### config.mk
export PLATFORM = asap7
export DESIGN_NAME = arbiter_rr_n
export DESIGN_NICKNAME = d
export VERILOG_FILES = /design/src/rtl/arb_pkg.sv /design/src/rtl/rr_pick.sv /design/src/rtl/arbiter_rr_n.sv
export SDC_FILE = /design/constraint.sdc
export NUM_CORES = 1
export LEC_CHECK = 0
export BUFFER_PORTS_ARGS = -buffer_cell BUFx2_ASAP7_75t_R
export CAP_MARGIN = 20
export CORE_ASPECT_RATIO = 1.1
export CORE_MARGIN = 1
export CORE_UTILIZATION = 51
export CORNER = TC
export CTS_CLUSTER_DIAMETER = 8
export DETAILED_ROUTE_END_ITERATION = 10
export PLACE_DENSITY = 0.92
export SLEW_MARGIN = 20
export SYNTH_ARGS = -nofsm -noshare
export SYNTH_HDL_FRONTEND = slang
export SYNTH_HIERARCHICAL = 1
export SYNTH_MINIMUM_KEEP_SIZE = 0
export SYNTH_SLANG_ARGS = --single-unit
### constraint.sdc
# times in ps, capacitances in fF
create_clock -name clk -period 845 [get_ports clk]
set_input_delay 84.5 -clock clk [delete_from_list [all_inputs] [get_ports clk]]
set_output_delay 84.5 -clock clk [all_outputs]
set_load 3 [all_outputs]
### src/rtl/arb_pkg.sv
// Shared types and helpers for the N-channel round-robin stream arbiter.
package arb_pkg;

  typedef enum logic [1:0] {
    IDLE  = 2'd0,
    GRANT = 2'd1,
    FLUSH = 2'd2
  } arb_state_e;

  // A channel whose mode equals this value is not requesting.
  localparam int unsigned MODE_OFF = 0;

  // Index width that stays at least one bit wide for tiny channel counts.
  function automatic int idx_w(input int n);
    return (n <= 2) ? 1 : $clog2(n);
  endfunction

endpackage

### src/rtl/rr_pick.sv
// Combinational grant picker: first requester at or after ptr, wrapping.
// With ARB_FIXED_PRIO_EN defined the pointer is ignored and the lowest index wins.
module rr_pick #(
  parameter int NCH = 4,
  parameter int IW  = arb_pkg::idx_w(NCH)
) (
  input  logic [NCH-1:0] req,
  input  logic [IW-1:0]  ptr,
  output logic           valid,
  output logic [IW-1:0]  idx
);

`ifdef ARB_FIXED_PRIO_EN
  logic unused_ptr;
  assign unused_ptr = ^ptr;

  always_comb begin
    valid = |req;
    idx   = '0;
    for (int i = NCH - 1; i >= 0; i--) begin
      if (req[i]) idx = IW'(i);
    end
  end
`else
  always_comb begin
    logic found;
    valid = |req;
    idx   = '0;
    found = 1'b0;
    // Upper segment [ptr..NCH-1] first, then wrap to [0..ptr-1].
    for (int i = 0; i < NCH; i++) begin
      if (!found && req[i] && (i >= int'(ptr))) begin
        idx   = IW'(i);
        found = 1'b1;
      end
    end
    for (int i = 0; i < NCH; i++) begin
      if (!found && req[i]) begin
        idx   = IW'(i);
        found = 1'b1;
      end
    end
  end
`endif

endmodule

### src/rtl/arbiter_rr_n.sv
// N-channel pixel-stream arbiter: round-robin grants, burst limit, FIFO backpressure, flush.
// Build with ARB_FIXED_PRIO_EN to switch the picker to fixed lowest-index priority.
module arbiter_rr_n
  import arb_pkg::*;
#(
  parameter  int NCH       = 4,
  parameter  int DW        = 32,
  parameter  int MW        = 2,
  parameter  int BURST_MAX = 16,
  localparam int IW        = idx_w(NCH)
) (
  input  logic              clk,
  input  logic              rst,
  input  logic [NCH*MW-1:0] slv_mode,
  input  logic [NCH*DW-1:0] slv_data,
  input  logic [NCH-1:0]    slv_data_valid,
  input  logic [NCH-1:0]    slv_proc_valid,
  output logic [NCH-1:0]    slv_ready,
  input  logic              fifo_full,
  input  logic              mstr_cmplt,
  output logic [MW-1:0]     slvx_mode,
  output logic [DW-1:0]     slvx_data,
  output logic              slvx_data_valid,
  output logic              slvx_proc_val,
  output logic [IW-1:0]     data_source
);

  arb_state_e    state_q, state_d;
  logic [IW-1:0] gnt_q, gnt_d;
  logic [IW-1:0] ptr_q, ptr_d;
  logic [7:0]    cnt_q, cnt_d;
  logic [MW-1:0] mode_q, mode_d;
  logic [DW-1:0] data_q, data_d;
  logic          dv_q, dv_d;
  logic          pv_q, pv_d;

  logic [NCH-1:0] req;
  logic [MW-1:0]  g_mode;
  logic [DW-1:0]  g_data;
  logic           g_dv, g_pv;
  logic           in_gnt, ready_on, beat, burst_done, rel;
  logic [7:0]     cnt_inc;
  logic [IW-1:0]  nxt_ptr, pick_ptr, pick_idx;
  logic           pick_vld;

  for (genvar i = 0; i < NCH; i++) begin : g_req
    assign req[i] = (slv_mode[i*MW +: MW] != MW'(MODE_OFF));
  end

  assign g_mode = slv_mode[int'(gnt_q)*MW +: MW];
  assign g_data = slv_data[int'(gnt_q)*DW +: DW];
  assign g_dv   = slv_data_valid[gnt_q];
  assign g_pv   = slv_proc_valid[gnt_q];

  assign in_gnt     = (state_q == GRANT);
  assign ready_on   = in_gnt && !fifo_full && !mstr_cmplt;
  assign slv_ready  = ready_on ? (NCH'(1) << gnt_q) : '0;
  assign beat       = ready_on && g_dv;
  assign cnt_inc    = cnt_q + 8'd1;
  assign burst_done = beat && (cnt_inc == 8'(BURST_MAX));
  assign rel        = in_gnt && ((g_mode == MW'(MODE_OFF)) || burst_done);

  // On release the search restarts just past the outgoing grantee, in the same cycle.
  assign nxt_ptr  = (gnt_q == IW'(NCH - 1)) ? '0 : gnt_q + 1'b1;
  assign pick_ptr = in_gnt ? nxt_ptr : ptr_q;

  rr_pick #(.NCH(NCH), .IW(IW)) u_pick (
    .req   (req),
    .ptr   (pick_ptr),
    .valid (pick_vld),
    .idx   (pick_idx)
  );

  always_ff @(posedge clk) begin
    if (rst) begin
      state_q <= IDLE;
      gnt_q   <= '0;
      ptr_q   <= '0;
      cnt_q   <= '0;
      mode_q  <= '0;
      data_q  <= '0;
      dv_q    <= 1'b0;
      pv_q    <= 1'b0;
    end else begin
      state_q <= state_d;
      gnt_q   <= gnt_d;
      ptr_q   <= ptr_d;
      cnt_q   <= cnt_d;
      mode_q  <= mode_d;
      data_q  <= data_d;
      dv_q    <= dv_d;
      pv_q    <= pv_d;
    end
  end

  always_comb begin
    state_d = state_q;
    gnt_d   = gnt_q;
    ptr_d   = ptr_q;
    cnt_d   = cnt_q;
    if (mstr_cmplt) begin
      state_d = FLUSH;
      gnt_d   = '0;
      ptr_d   = '0;
      cnt_d   = '0;
    end else begin
      case (state_q)
        IDLE: begin
          if (pick_vld) begin
            gnt_d   = pick_idx;
            state_d = GRANT;
          end
        end
        GRANT: begin
          if (beat) cnt_d = cnt_inc;
          if (rel) begin
            ptr_d = nxt_ptr;
            cnt_d = '0;
            if (pick_vld) gnt_d = pick_idx;
            else          state_d = IDLE;
          end
        end
        FLUSH:   state_d = IDLE;
        default: state_d = IDLE;
      endcase
    end
  end

  // Mode and proc-valid hold across empty cycles; data and valid clear.
  always_comb begin
    dv_d   = beat;
    data_d = beat ? g_data : '0;
    mode_d = beat ? g_mode : mode_q;
    pv_d   = beat ? g_pv   : pv_q;
    if (mstr_cmplt || (state_q == FLUSH)) begin
      dv_d   = 1'b0;
      data_d = '0;
      mode_d = '0;
      pv_d   = 1'b0;
    end
  end

  assign slvx_mode       = mode_q;
  assign slvx_data       = data_q;
  assign slvx_data_valid = dv_q;
  assign slvx_proc_val   = pv_q;
  assign data_source     = gnt_q;

endmodule

# [After elaboration in Yosys (flattened, before gate mapping)]
# Index checks and enable logic that the tools add are counted.
[op_classes] addsub=2 n_shift=3 n_mux=31 n_reduce_logical=43 order_cmp=4 eq_ne=10 n_bitwise=1
[ops] cell="$shiftx 128x8->32" n=1
[ops] cell="$mux 2" n=14
[ops] cell="$mux 8" n=2
[ops] cell="$logic_and 1x1->1" n=15
[ops] cell="$reduce_bool 2->1" n=6
[ops] cell="$mux 1" n=10
[ops] cell="$logic_not 1->1" n=9
[ops] cell="$add 8x1->8 const B" n=1
[ops] cell="$eq 8x5->1 const B" n=1
[ops] cell="$pmux 2 s2" n=2
[ops] cell="$shiftx 8x4->2" n=1
[ops] cell="$ne 3x3->1 const B" n=2
[ops] cell="$reduce_and 2->1" n=3
[ops] cell="$reduce_and 3->1" n=2
[ops] cell="$bmux 1 s2" n=2
[ops] cell="$eq 2x2->1 const B" n=2
[ops] cell="$ge 1x2->1 const A" n=2
[ops] cell="$logic_not 2->1" n=2
[ops] cell="$mux 4" n=1
[ops] cell="$ne 2x2->1 const B" n=2
[ops] cell="$reduce_or 2->1" n=2
[ops] cell="$reduce_or 4->1" n=1
[ops] cell="$shl 1x2->4 const A" n=1
[ops] cell="$lt 2x3->1 const B" n=1
[ops] cell="other kinds (8)" n=9
[word_totals] regBits=50

# [Depth between registers and ports, before layout]
# Gate-level depths: netlist (run 1).
[logic_depth] depth_word=32 mapped_depth=11 depth_no_buf=8

# [Modules after synthesis]
# Netlist (run 1), hierarchy kept.
[modules_own_cells] mod="arbiter_rr_n" n_inst=1 area_each_um2=46.014 cells_per_inst=408
[modules_own_cells] mod="rr_pick" n_inst=1 area_each_um2=1.239 cells_per_inst=12

# [Least setup slack after synthesis (run 1)]
# Ideal clock, no wire load.
[synth_timing] path_kind="reg-to-reg" start="register gnt_q[1] (netlist: data_source[1])" end="register gnt_q[1] (netlist: data_source[1])" synth_period_minus_slack_ps=323.6 setup_ps=6.8 n_path_buf=3 arrival_time_ps=316.8 path_stages_with_launch=12 slack_ps=521.4 path_cell_list="DFFHQNx1 > BUFx6f > BUFx6f > BUFx2 > XNOR2x2 > AND3x1 > AOI21x1 > NAND2x1 > AND3x1 > OA22x2 > OR3x1 > OA211x2"
[synth_via] elab_chain_len=32
[synth_rtl] element="start: declaration" line_no="arbiter_rr_n.sv:29" text="logic [IW-1:0] gnt_q, gnt_d;"
[synth_rtl] element="start signal: assignment" line_no="arbiter_rr_n.sv:86" text="gnt_q <= gnt_d;"
[synth_rtl] element="$add 2x1->2 or $eq 2x2->1 (tied branches)" line_no="arbiter_rr_n.sv:64" text="assign nxt_ptr = (gnt_q == IW'(NCH - 1)) ? '0 : gnt_q + 1'b1;"
[synth_rtl] element="$mux 2 (*)" line_no="arbiter_rr_n.sv:64"
[synth_rtl] element="$mux 2 (*)" line_no="arbiter_rr_n.sv:65" text="assign pick_ptr = in_gnt ? nxt_ptr : ptr_q;"
[synth_rtl] element="named net pick_ptr[1]" line_no="arbiter_rr_n.sv:43" text="logic [IW-1:0] nxt_ptr, pick_ptr, pick_idx;"
[synth_rtl] element="$ge 1x2->1" line_no="rr_pick.sv:32" text="if (!found && req[i] && (i >= int'(ptr))) begin"
[synth_rtl] element="$logic_and 1x1->1" line_no="rr_pick.sv:32"
[synth_rtl] element="$mux 1" line_no="rr_pick.sv:32"
[synth_rtl] element="$logic_not 1->1" line_no="rr_pick.sv:32"
[synth_rtl] element="[... 18 more ...]"
[synth_rtl] element="$mux 1" line_no="rr_pick.sv:38" text="if (!found && req[i]) begin"
[synth_rtl] element="$logic_not 1->1" line_no="rr_pick.sv:38"
[synth_rtl] element="$logic_and 1x1->1" line_no="rr_pick.sv:38"
[synth_rtl] element="$mux 2 (*)" line_no="rr_pick.sv:38"
[synth_rtl] element="named net pick_idx[1]" line_no="arbiter_rr_n.sv:43"
[synth_rtl] element="$mux 2 (*)" line_no="arbiter_rr_n.sv:109, arbiter_rr_n.sv:119"
[synth_rtl] element="$mux 2" line_no="arbiter_rr_n.sv:116" text="if (rel) begin"
[synth_rtl] element="$pmux 2 s2 (*)" line_no="arbiter_rr_n.sv:107" text="case (state_q)"
# Mark *: on every way through the listed nets, which the timed path passes. The rest lies on a longest branch. The select of a mux whose other input is x is not followed.
# A chain may end at the register's enable or synchronous reset.

# [Final worst setup path (run 1)]
[layout_timing] start="register gnt_q[1] (netlist: data_source[1])" end="output slv_ready[2]"
[layout_via] elab_chain_len=2
[layout_rtl] element="$shl 1x2->4" line_no="arbiter_rr_n.sv:57" text="assign slv_ready = ready_on ? (NCH'(1) << gnt_q) : '0;"
[layout_rtl] element="$mux 4" line_no="arbiter_rr_n.sv:57"
[layout_rtl] element="end: declaration" line_no="arbiter_rr_n.sv:18" text="output logic [NCH-1:0] slv_ready,"
# Every way passes these cells.

==> results of run 1 <==
-- cells by family after synthesis --
family                 count (synthesis)  synth area share [%]
AO/OA/AOI/OAI                        131                  29.0
buffers and inverters                 82                  9.78
AND/OR/NAND/NOR                      153                  29.0
XOR/XNOR                               4                  1.36
flip-flops                            50                  30.9
-- layout make-up --
cell class                 count  area [um2]  area share [%]
tap                           74        2.16            3.45
inverter                      53        2.36            3.77
multi-input combinational    288        28.1            44.8
timing repair buffer         192        14.5            23.2
clock inverter                 1      0.0729           0.116
clock buffer                   7       0.875            1.40
sequential                    50        14.6            23.3
-- registers in the layout, indices dropped and copies added (netlist names) --
signal	flops
slvx_data	32
slvx_mode	2
state_q	2
slvx_proc_val	1
data_source	2
slvx_data_valid	1
ptr_q	2
cnt_q	8
-- stage by stage --
stage	util, %	hold WS (ps)	setup slack, ps
floorplan	-	63.6	521
CTS	68.0	44.3	287
global placement	66.9	66.1	316
global route	68.7	42.0	367
detailed placement	66.9	66.6	309
finish	68.7	45.3	380
-- cells in the mapped netlist --
| library cell | n |
|---|---|
| OR4x2 | 1 |
| OA22x2 | 1 |
| OAI21x1 | 3 |
| AOI21x1 | 2 |
| NOR3x1 | 1 |
| NOR2x1 | 3 |
| BUFx6f | 2 |
| NOR2x2 | 1 |
| OAI22x1 | 1 |
| NAND2x1 | 12 |
| OR2x2 | 37 |
| BUFx2 | 26 |
| XNOR2x2 | 1 |
| OR3x1 | 5 |
| AND3x1 | 12 |
| AOI22x1 | 1 |
| NAND3x1 | 1 |
| OA211x2 | 42 |
| AO21x1 | 72 |
| AO22x2 | 1 |
| INVx2 | 2 |
| OR5x1 | 1 |
| OR4x1 | 4 |
| BUFx3 | 1 |
| AND2x2 | 75 |
| INVx1 | 51 |
| XOR2x2 | 3 |
| OA21x2 | 4 |
| DFFHQNx1 | 50 |
| AO211x2 | 4 |
-- metal layers --
| layer | vias to the layer above | share of wire (%) | wire length (um) |
|---|---|---|---|
| M1 | 1730 | - | - |
| M2 | 1956 | 32 | 366 |
| M3 | 304 | 45 | 510 |
| M4 | 94 | 16 | 180 |
| M5 | 0 | 7.8 | 89 |
| M6 | 0 | 0 | 0 |
| M7 | - | 0 | 0 |
-- power breakdown --
group          switching [mW]  total (mW)  internal [mW]  leakage [nW]
combinational          0.0161      0.0427         0.0265          48.0
clock                  0.0223      0.0417         0.0194          1.20
sequential           0.000669      0.0709         0.0702          11.0
total                  0.0391       0.155          0.116          60.2
-- worst max path at each step --
stage,end,slack (ps),cells past startpoint
global placement,cnt_q[3],316,6
CTS,slv_ready[2],287,3
detailed placement,cnt_q[3],309,6
floorplan,data_source[1],521,11
global route,slv_ready[2],367,5
finish,slv_ready[2],380,5
==> key figures, run 1 <==
Placement
  • Placer Congestion: 0.589
  • Post-detail-place hpwl: 928 um
  • Port Buf Inserts: 189
  • DP Area: 61.0 um2
  • Placed Instances: 655

Detailed routing
  • DR vias: 4084
  • DRC: 0
  • DRT Pass-1 Iters: 4
  • Via-to-Cell Ratio: 6.14
  • WL/cell: 1.72 um
  • Final ANT Viol Nets: 0
  • Total wire length: 1150 um
  • Number of DRC markers in iteration 0: 90

GRT
  • Vias in the first global route: 4273
  • Routing usage on M4: 7.58%
  • Maximum number of pins on one net before global-route repair: 80
  • Grt M3 use: 19.6%
  • Gr usage total: 10.4%
  • GR peak layer: M3
  • First-pass GRT wire length: 1860 um
  • M2 GRT Util: 19.4%
  • Congestion Overflow GR: 0

Worst setup path
  • Critical path launch point: data_source[1]
  • Critical Path Source Type: register
  • Max stage delay on crit path: 93 ps
  • Crit path capture type: output pin
  • Slowest CP cell: DFFHQNx2
  • R2r startpoint: data_source[1]
  • Crit Reg-Reg Endpoint: slvx_data[14]
  • CP Cell Sequence: BUFx16f -> BUFx16f -> INVx3 -> AND3x1 -> BUFx2
  • Worst path required time: 761 ps
  • R2r worst-path depth: 6
  • Worst path arrival time: 380 ps
  • Buf/Inv on CP: 4
  • WS Path Type: register to output pin
  • Cell repeated most along the worst path: BUFx16f
  • CP Max Fanout: 73
  • Kind of cell adding the most delay to the critical path: buffers and inverters
  • Reg2reg setup slack: 401 ps

Die
  • Core Region: 91.2 um2
  • Die area: 135 um2
  • Row cnt: 37
  • Die W: 11.2 um
  • Die Span Y: 12.1 um
  • Io pins: 190
  • Initial Utilization: 51.8%

Timing
  • Skew final: 6.30 ps
  • Fin. max-slew vios: 0
  • Final TNS setup: 0 ps
  • Final setup viols: 0
  • Fmax: 2.15 GHz
  • Fin crit share: 55.0%
  • Final count of hold timing violations: 0
  • RSZ-0062 raised after global routing: false
  • Max_slew headroom: 42.9%
  • Post-layout min period: 465 ps
  • Slew @ Worst Pin: 183 ps

Clock network
  • Clock Sinks: 50
  • CTS root buffer: BUFx2
  • Clk slew on worst S/H paths: 45 ps
  • Total CTS buffers: 5
  • Worst skew pair latency: 58 ps
  • CTS tree: built
  • Post-cts sizing count: 0
  • Post-CTS Hold Fix Bufs: 0
  • H-tree levels: 2
  • Post-CTS Setup Bufs: 0
  • CTS max path bufs: 2

Logic synthesis
  • Synth Instances: 420
  • Net count after synthesis: 568
  • Synth cell types: 30
  • Register bit total from synthesis: 50
  • Post-synth top area share: 30.9%
  • Cell taking the most area after synthesis: DFFHQNx1
  • Syn avg cell area: 0.113 um2
  • Yosys Warn Count: 33
  • Synth Cell Area: 47.3 um2
  • Register area share after synthesis: 30.9%
  • Top cells by area, synth: DFFHQNx1 31%, AND2x2 14%, AO21x1 13%, OA211x2 10%, OR2x2 6.8%

Power
  • Pwr Total: 0.155 mW
  • Power Density: 2480 nW/um2
  • Leakage power: 60.2 nW
  • VDD IR-drop max: 0.992 mV

Final layout
  • N_diodes: 0
  • Layout fillers: 504
  • Area added between synthesis and finish: 32.5%
  • Commonest non-fill, non-tap cell in the layout: BUFx2
  • Net count, final: 738
  • Design Area, Final: 62.6 um2
  • Non-filler cells, final: 665
  • Most frequent cells in the layout: 195 x BUFx2, 75 x AND2x2, 72 x AO21x1
  • Share of layout cells above drive strength 1: 63.1%

Hold path
  • Hold EP: state_q[1]
  • Min-delay worst type: primary input to register
  • Worst Hold Depth: 2
  • Hold path start: mstr_cmplt

Run status
  • Outcome: finished clean

Job
  • Max Cap Viol: 0
(Power assumes the default switching activity.)
==> run 2, diff against run 1 <==
Settings changed: CORE_UTILIZATION 51 to 43, PLACE_DENSITY 0.92 to 0.84.
Clock period 845 ps to 409 ps, I/O delays scaled along.
==> key figures, run 2 (synthesis results as in run 1) <==
Power
  • Leakage power: 60.4 nW
  • VDD IR-drop max: 3.27 mV
  • Power Density: 5400 nW/um2

Die
  • Core Region: 107 um2
  • Die Span Y: 13.0 um
  • Row cnt: 40
  • Die W: 12.0 um
  • Initial Utilization: 44.0%
  • Die area: 156 um2
  • Io pins: 190

Final layout
  • Max FFs per register: 32
  • Design Area, Final: 63.1 um2
  • N_diodes: 0
  • Net count, final: 744
  • Area added between synthesis and finish: 33.6%
  • Share of layout cells above drive strength 1: 63.5%
  • Commonest non-fill, non-tap cell in the layout: BUFx2
  • Non-filler cells, final: 677
  • Most frequent cells in the layout: 189 x BUFx2, 75 x AND2x2, 72 x AO21x1

Clock network
  • CTS tree: built
  • Post-CTS Hold Fix Bufs: 0
  • Clk slew on worst S/H paths: 29 ps
  • H-tree levels: 2
  • Worst skew pair latency: 58 ps
  • Clock Sinks: 50
  • Post-CTS Setup Bufs: 0
  • CTS root buffer: BUFx4
  • CTS max path bufs: 2
  • Total CTS buffers: 5
  • Post-cts sizing count: 0

Detailed routing
  • Final ANT Viol Nets: 0
  • WL/cell: 1.65 um
  • DR vias: 4141
  • DRT Pass-1 Iters: 4
  • Number of DRC markers in iteration 0: 105
  • DRC: 0
  • M4 Routed Length: 150 um
  • Via-to-Cell Ratio: 6.12
  • Max Used Layer: M5
  • WL M3: 492 um
  • DRT M2 WL: 370 um
  • Total wire length: 1110 um

Worst setup path
  • Kind of cell adding the most delay to the critical path: buffers and inverters
  • Critical path launch point: data_source[1]
  • Cell repeated most along the worst path: BUFx3
  • R2r startpoint: state_q[1]
  • R2r worst-path depth: 7
  • Max stage delay on crit path: 77 ps
  • Slowest CP cell: DFFHQNx2
  • WS Path Type: register to output pin
  • Buf/Inv on CP: 4
  • Crit Reg-Reg Endpoint: cnt_q[3]
  • Reg2reg setup slack: 61 ps
  • Worst path arrival time: 344 ps
  • Worst path required time: 368 ps
  • Critical Path Source Type: register
  • CP Cell Sequence: BUFx3 -> INVx2 -> BUFx3 -> AND3x1 -> BUFx2
  • Crit path capture type: output pin
  • CP Max Fanout: 46

Placement
  • Placer Congestion: 0.555
  • DP Area: 61.9 um2
  • Port Buf Inserts: 189
  • Post-detail-place hpwl: 933 um
  • Placed Instances: 669

Hold path
  • Min-delay worst type: primary input to register
  • Hold EP: state_q[1]
  • Hold path start: mstr_cmplt
  • Worst Hold Depth: 2

Timing
  • RSZ-0062 raised after global routing: false
  • Skew final: 3.50 ps
  • Final count of hold timing violations: 0
  • Slew @ Worst Pin: 110 ps
  • Final setup viols: 0
  • Fin crit share: 94.2%
  • Max_slew headroom: 65.6%
  • Post-layout min period: 385 ps
  • Final TNS setup: 0 ps
  • Fin. max-slew vios: 0
  • Fmax: 2.60 GHz

GRT
  • First-pass GRT wire length: 1790 um
  • Gr usage total: 8.62%
  • Maximum number of pins on one net before global-route repair: 47
  • Vias in the first global route: 4228
  • Congestion Overflow GR: 0

Run status
  • Outcome: finished clean

Job
  • Max Cap Viol: 0
run 2: cell types whose count changed in the layout (fill, tap and decap cells not counted):
cell	change
BUFx10	+1
BUFx16f	-2
BUFx2	-6
BUFx3	+8
BUFx4	+5
INVx2	+1
INVx3	-2
INVx5	+1
run 2: per-stage QoR:
stage / power, mW / setup slack, ps / util [%] / hold slack (ps)
floorplan: 0.212 / 85.4 / - / 47.9
global placement: 0.239 / 67.4 / 57.7 / 66.3
detailed placement: 0.240 / 61.1 / 57.7 / 66.5
CTS: 0.342 / 20.1 / 58.8 / 4.92
global route: 0.350 / 6.13 / 58.8 / 3.71
finish: 0.341 / 23.8 / 58.8 / 6.89
run 2: area by class of cell:
| cell class | instances | area (um2) |
|---|---|---|
| clock buffers | 7 | 1.15 |
| clock inverters | 1 | 0.102 |
| fillers | 593 | 44.2 |
| inverters | 53 | 2.35 |
| multi-input cells | 288 | 28.1 |
| flip-flops and latches | 50 | 14.6 |
| well taps | 80 | 2.33 |
| repair buffers | 198 | 14.6 |
run 2: power breakdown:
group / switching [mW] / internal (mW) / leakage (nW)
clock network: 0.0486 / 0.0583 / 1.75
logic: 0.0331 / 0.0541 / 47.6
registers: 0.00115 / 0.145 / 11.0
total: 0.0829 / 0.258 / 60.4
run 2: how the worst max path moves through the flow:
| stage | end | slack [ps] | cells after the start |
|---|---|---|---|
| floorplan | data_source[1] | 85 | 11 |
| global placement | data_source[1] | 67 | 9 |
| detailed placement | data_source[1] | 61 | 9 |
| CTS | slv_ready[2] | 20 | 5 |
| global route | slv_ready[2] | 6 | 5 |
| finish | slv_ready[2] | 24 | 5 |
run 2: layer usage:
layer,vias up,global-route usage [%]
M1,1742,-
M2,2010,15.9
M3,278,16.6
M4,111,5.68
M5,0,4.53
M6,0,0
M7,-,0
==> run 3, diff against run 2 <==
Settings changed: BUFFER_PORTS_ARGS -buffer_cell BUFx2_ASAP7_75t_R to -buffer_cell BUFx4_ASAP7_75t_R.
==> key figures, run 3 (synthesis results as in run 1) <==
Run status
  • Outcome: finished clean

GRT
  • Vias in the first global route: 4355
  • Maximum number of pins on one net before global-route repair: 47
  • First-pass GRT wire length: 1900 um
  • Gr usage total: 9.20%
  • Congestion Overflow GR: 0

Timing
  • Slew @ Worst Pin: 111 ps
  • Fin. max-slew vios: 0
  • RSZ-0062 raised after global routing: false
  • Final setup viols: 0
  • Final count of hold timing violations: 0
  • Skew final: 3.83 ps
  • Max_slew headroom: 65.3%
  • Final hold slack: 13.1 ps
  • Fin crit share: 94.8%
  • Fmax: 2.58 GHz
  • Final TNS setup: 0 ps
  • Post-layout min period: 388 ps

Power
  • Combinational Power Share: 28.6%
  • Leakage power: 71.9 nW
  • VDD IR-drop max: 2.72 mV
  • Power Density: 5170 nW/um2
  • Internal: 0.275 mW
  • Clock power frac: 30.0%
  • Switching power: 0.0800 mW
  • Sw Share: 22.5%
  • Sequential share of power: 41.4%

Placement
  • Post-detail-place hpwl: 963 um
  • Port Buf Inserts: 189
  • Placer Congestion: 0.587
  • Placed Instances: 668

Detailed routing
  • Total wire length: 1170 um
  • Number of DRC markers in iteration 0: 106
  • Via-to-Cell Ratio: 6.25
  • DRC: 0
  • DR vias: 4224
  • WL/cell: 1.74 um
  • DRT Pass-1 Iters: 4
  • Final ANT Viol Nets: 0

Final layout
  • Max FFs per register: 32
  • Net count, final: 743
  • Non-filler cells, final: 676
  • Sequential cell area: 14.6 um2
  • Area added between synthesis and finish: 45.2%
  • N_diodes: 0
  • Footprint of the multi-input gates: 28.1 um2
  • Most frequent cells in the layout: 194 x BUFx4, 75 x AND2x2, 72 x AO21x1
  • Share of layout cells above drive strength 1: 63.4%
  • Commonest non-fill, non-tap cell in the layout: BUFx4
  • Layout fillers: 573

Die
  • Row cnt: 40
  • Initial Utilization: 44.0%
  • Io pins: 190
  • Die area: 156 um2
  • Die Span Y: 13.0 um
  • Die W: 12.0 um
  • Core Region: 107 um2

Worst setup path
  • Worst path required time: 368 ps
  • Critical Path Source Type: register
  • Worst path arrival time: 347 ps
  • CP Max Fanout: 46
  • WS Path Type: register to output pin
  • Crit path capture type: output pin
  • R2r worst-path depth: 9

Clock network
  • Worst skew pair latency: 58 ps
  • Clock Sinks: 50
  • CTS max path bufs: 2
  • CTS tree: built
  • Post-CTS Hold Fix Bufs: 0
  • Post-cts sizing count: 0
  • Clk slew on worst S/H paths: 26 ps
  • H-tree levels: 2
  • Post-CTS Setup Bufs: 0
  • CTS root buffer: BUFx4
  • Total CTS buffers: 5

Hold path
  • Min-delay worst type: primary input to register
  • Worst Hold Depth: 2

Job
  • Max Cap Viol: 0
## run 3: layout make-up
class	count	share of cell area, %
multi-input cells	288	40.9
repair buffers	197	29.2
flip-flops and latches	50	21.3
inverters	53	3.42
well taps	80	3.40
clock buffers	8	1.85
## run 3: power by group through the flow
stage	clock (mW)	sequential [mW]	combinational (mW)
global route	0.111	0.147	0.106
CTS	0.108	0.147	0.102
floorplan	0	0.153	0.0597
detailed placement	0	0.153	0.102
finish	0.107	0.147	0.102
global placement	0	0.153	0.100
## run 3: path summary, 6_finish.rpt
| kind | start | to | slack [ps] |
|---|---|---|---|
| min | mstr_cmplt | state_q[1] | 13 |
| min reg2reg | slvx_mode[0] | slvx_mode[0] | 66 |
| max | data_source[1] | slv_ready[2] | 21 |
| max reg2reg | data_source[1] | data_source[1] | 49 |
## run 3: stage by stage
stage                     area, um2  power [mW]  setup WS, ps  utilization [%]
after global routing           68.6       0.364          9.78             63.9
after detailed placement       67.3       0.255          48.3             62.7
after floorplan                47.3       0.212          85.4                -
final                          68.6       0.355          21.1             63.9
after global placement         67.3       0.254          56.1             62.7
after CTS                      68.6       0.357          12.5             63.9
## run 3: worst max-delay path, cell delays in order (launching register included)
cell and delay [ps]:
DFFHQNx2 87, INVx2 63, BUFx4f 62, AND3x1 37, BUFx4 27
## run 3: layer usage
metal	part of all wire (%)	routed length [um]	vias up	global-route usage (%)
M1	-	-	1740	-
M2	32	370	2052	16.4
M3	46	539	315	18.4
M4	13	156	117	5.86
M5	9.0	106	0	4.61
M6	0	0	0	0
M7	0	0	-	0
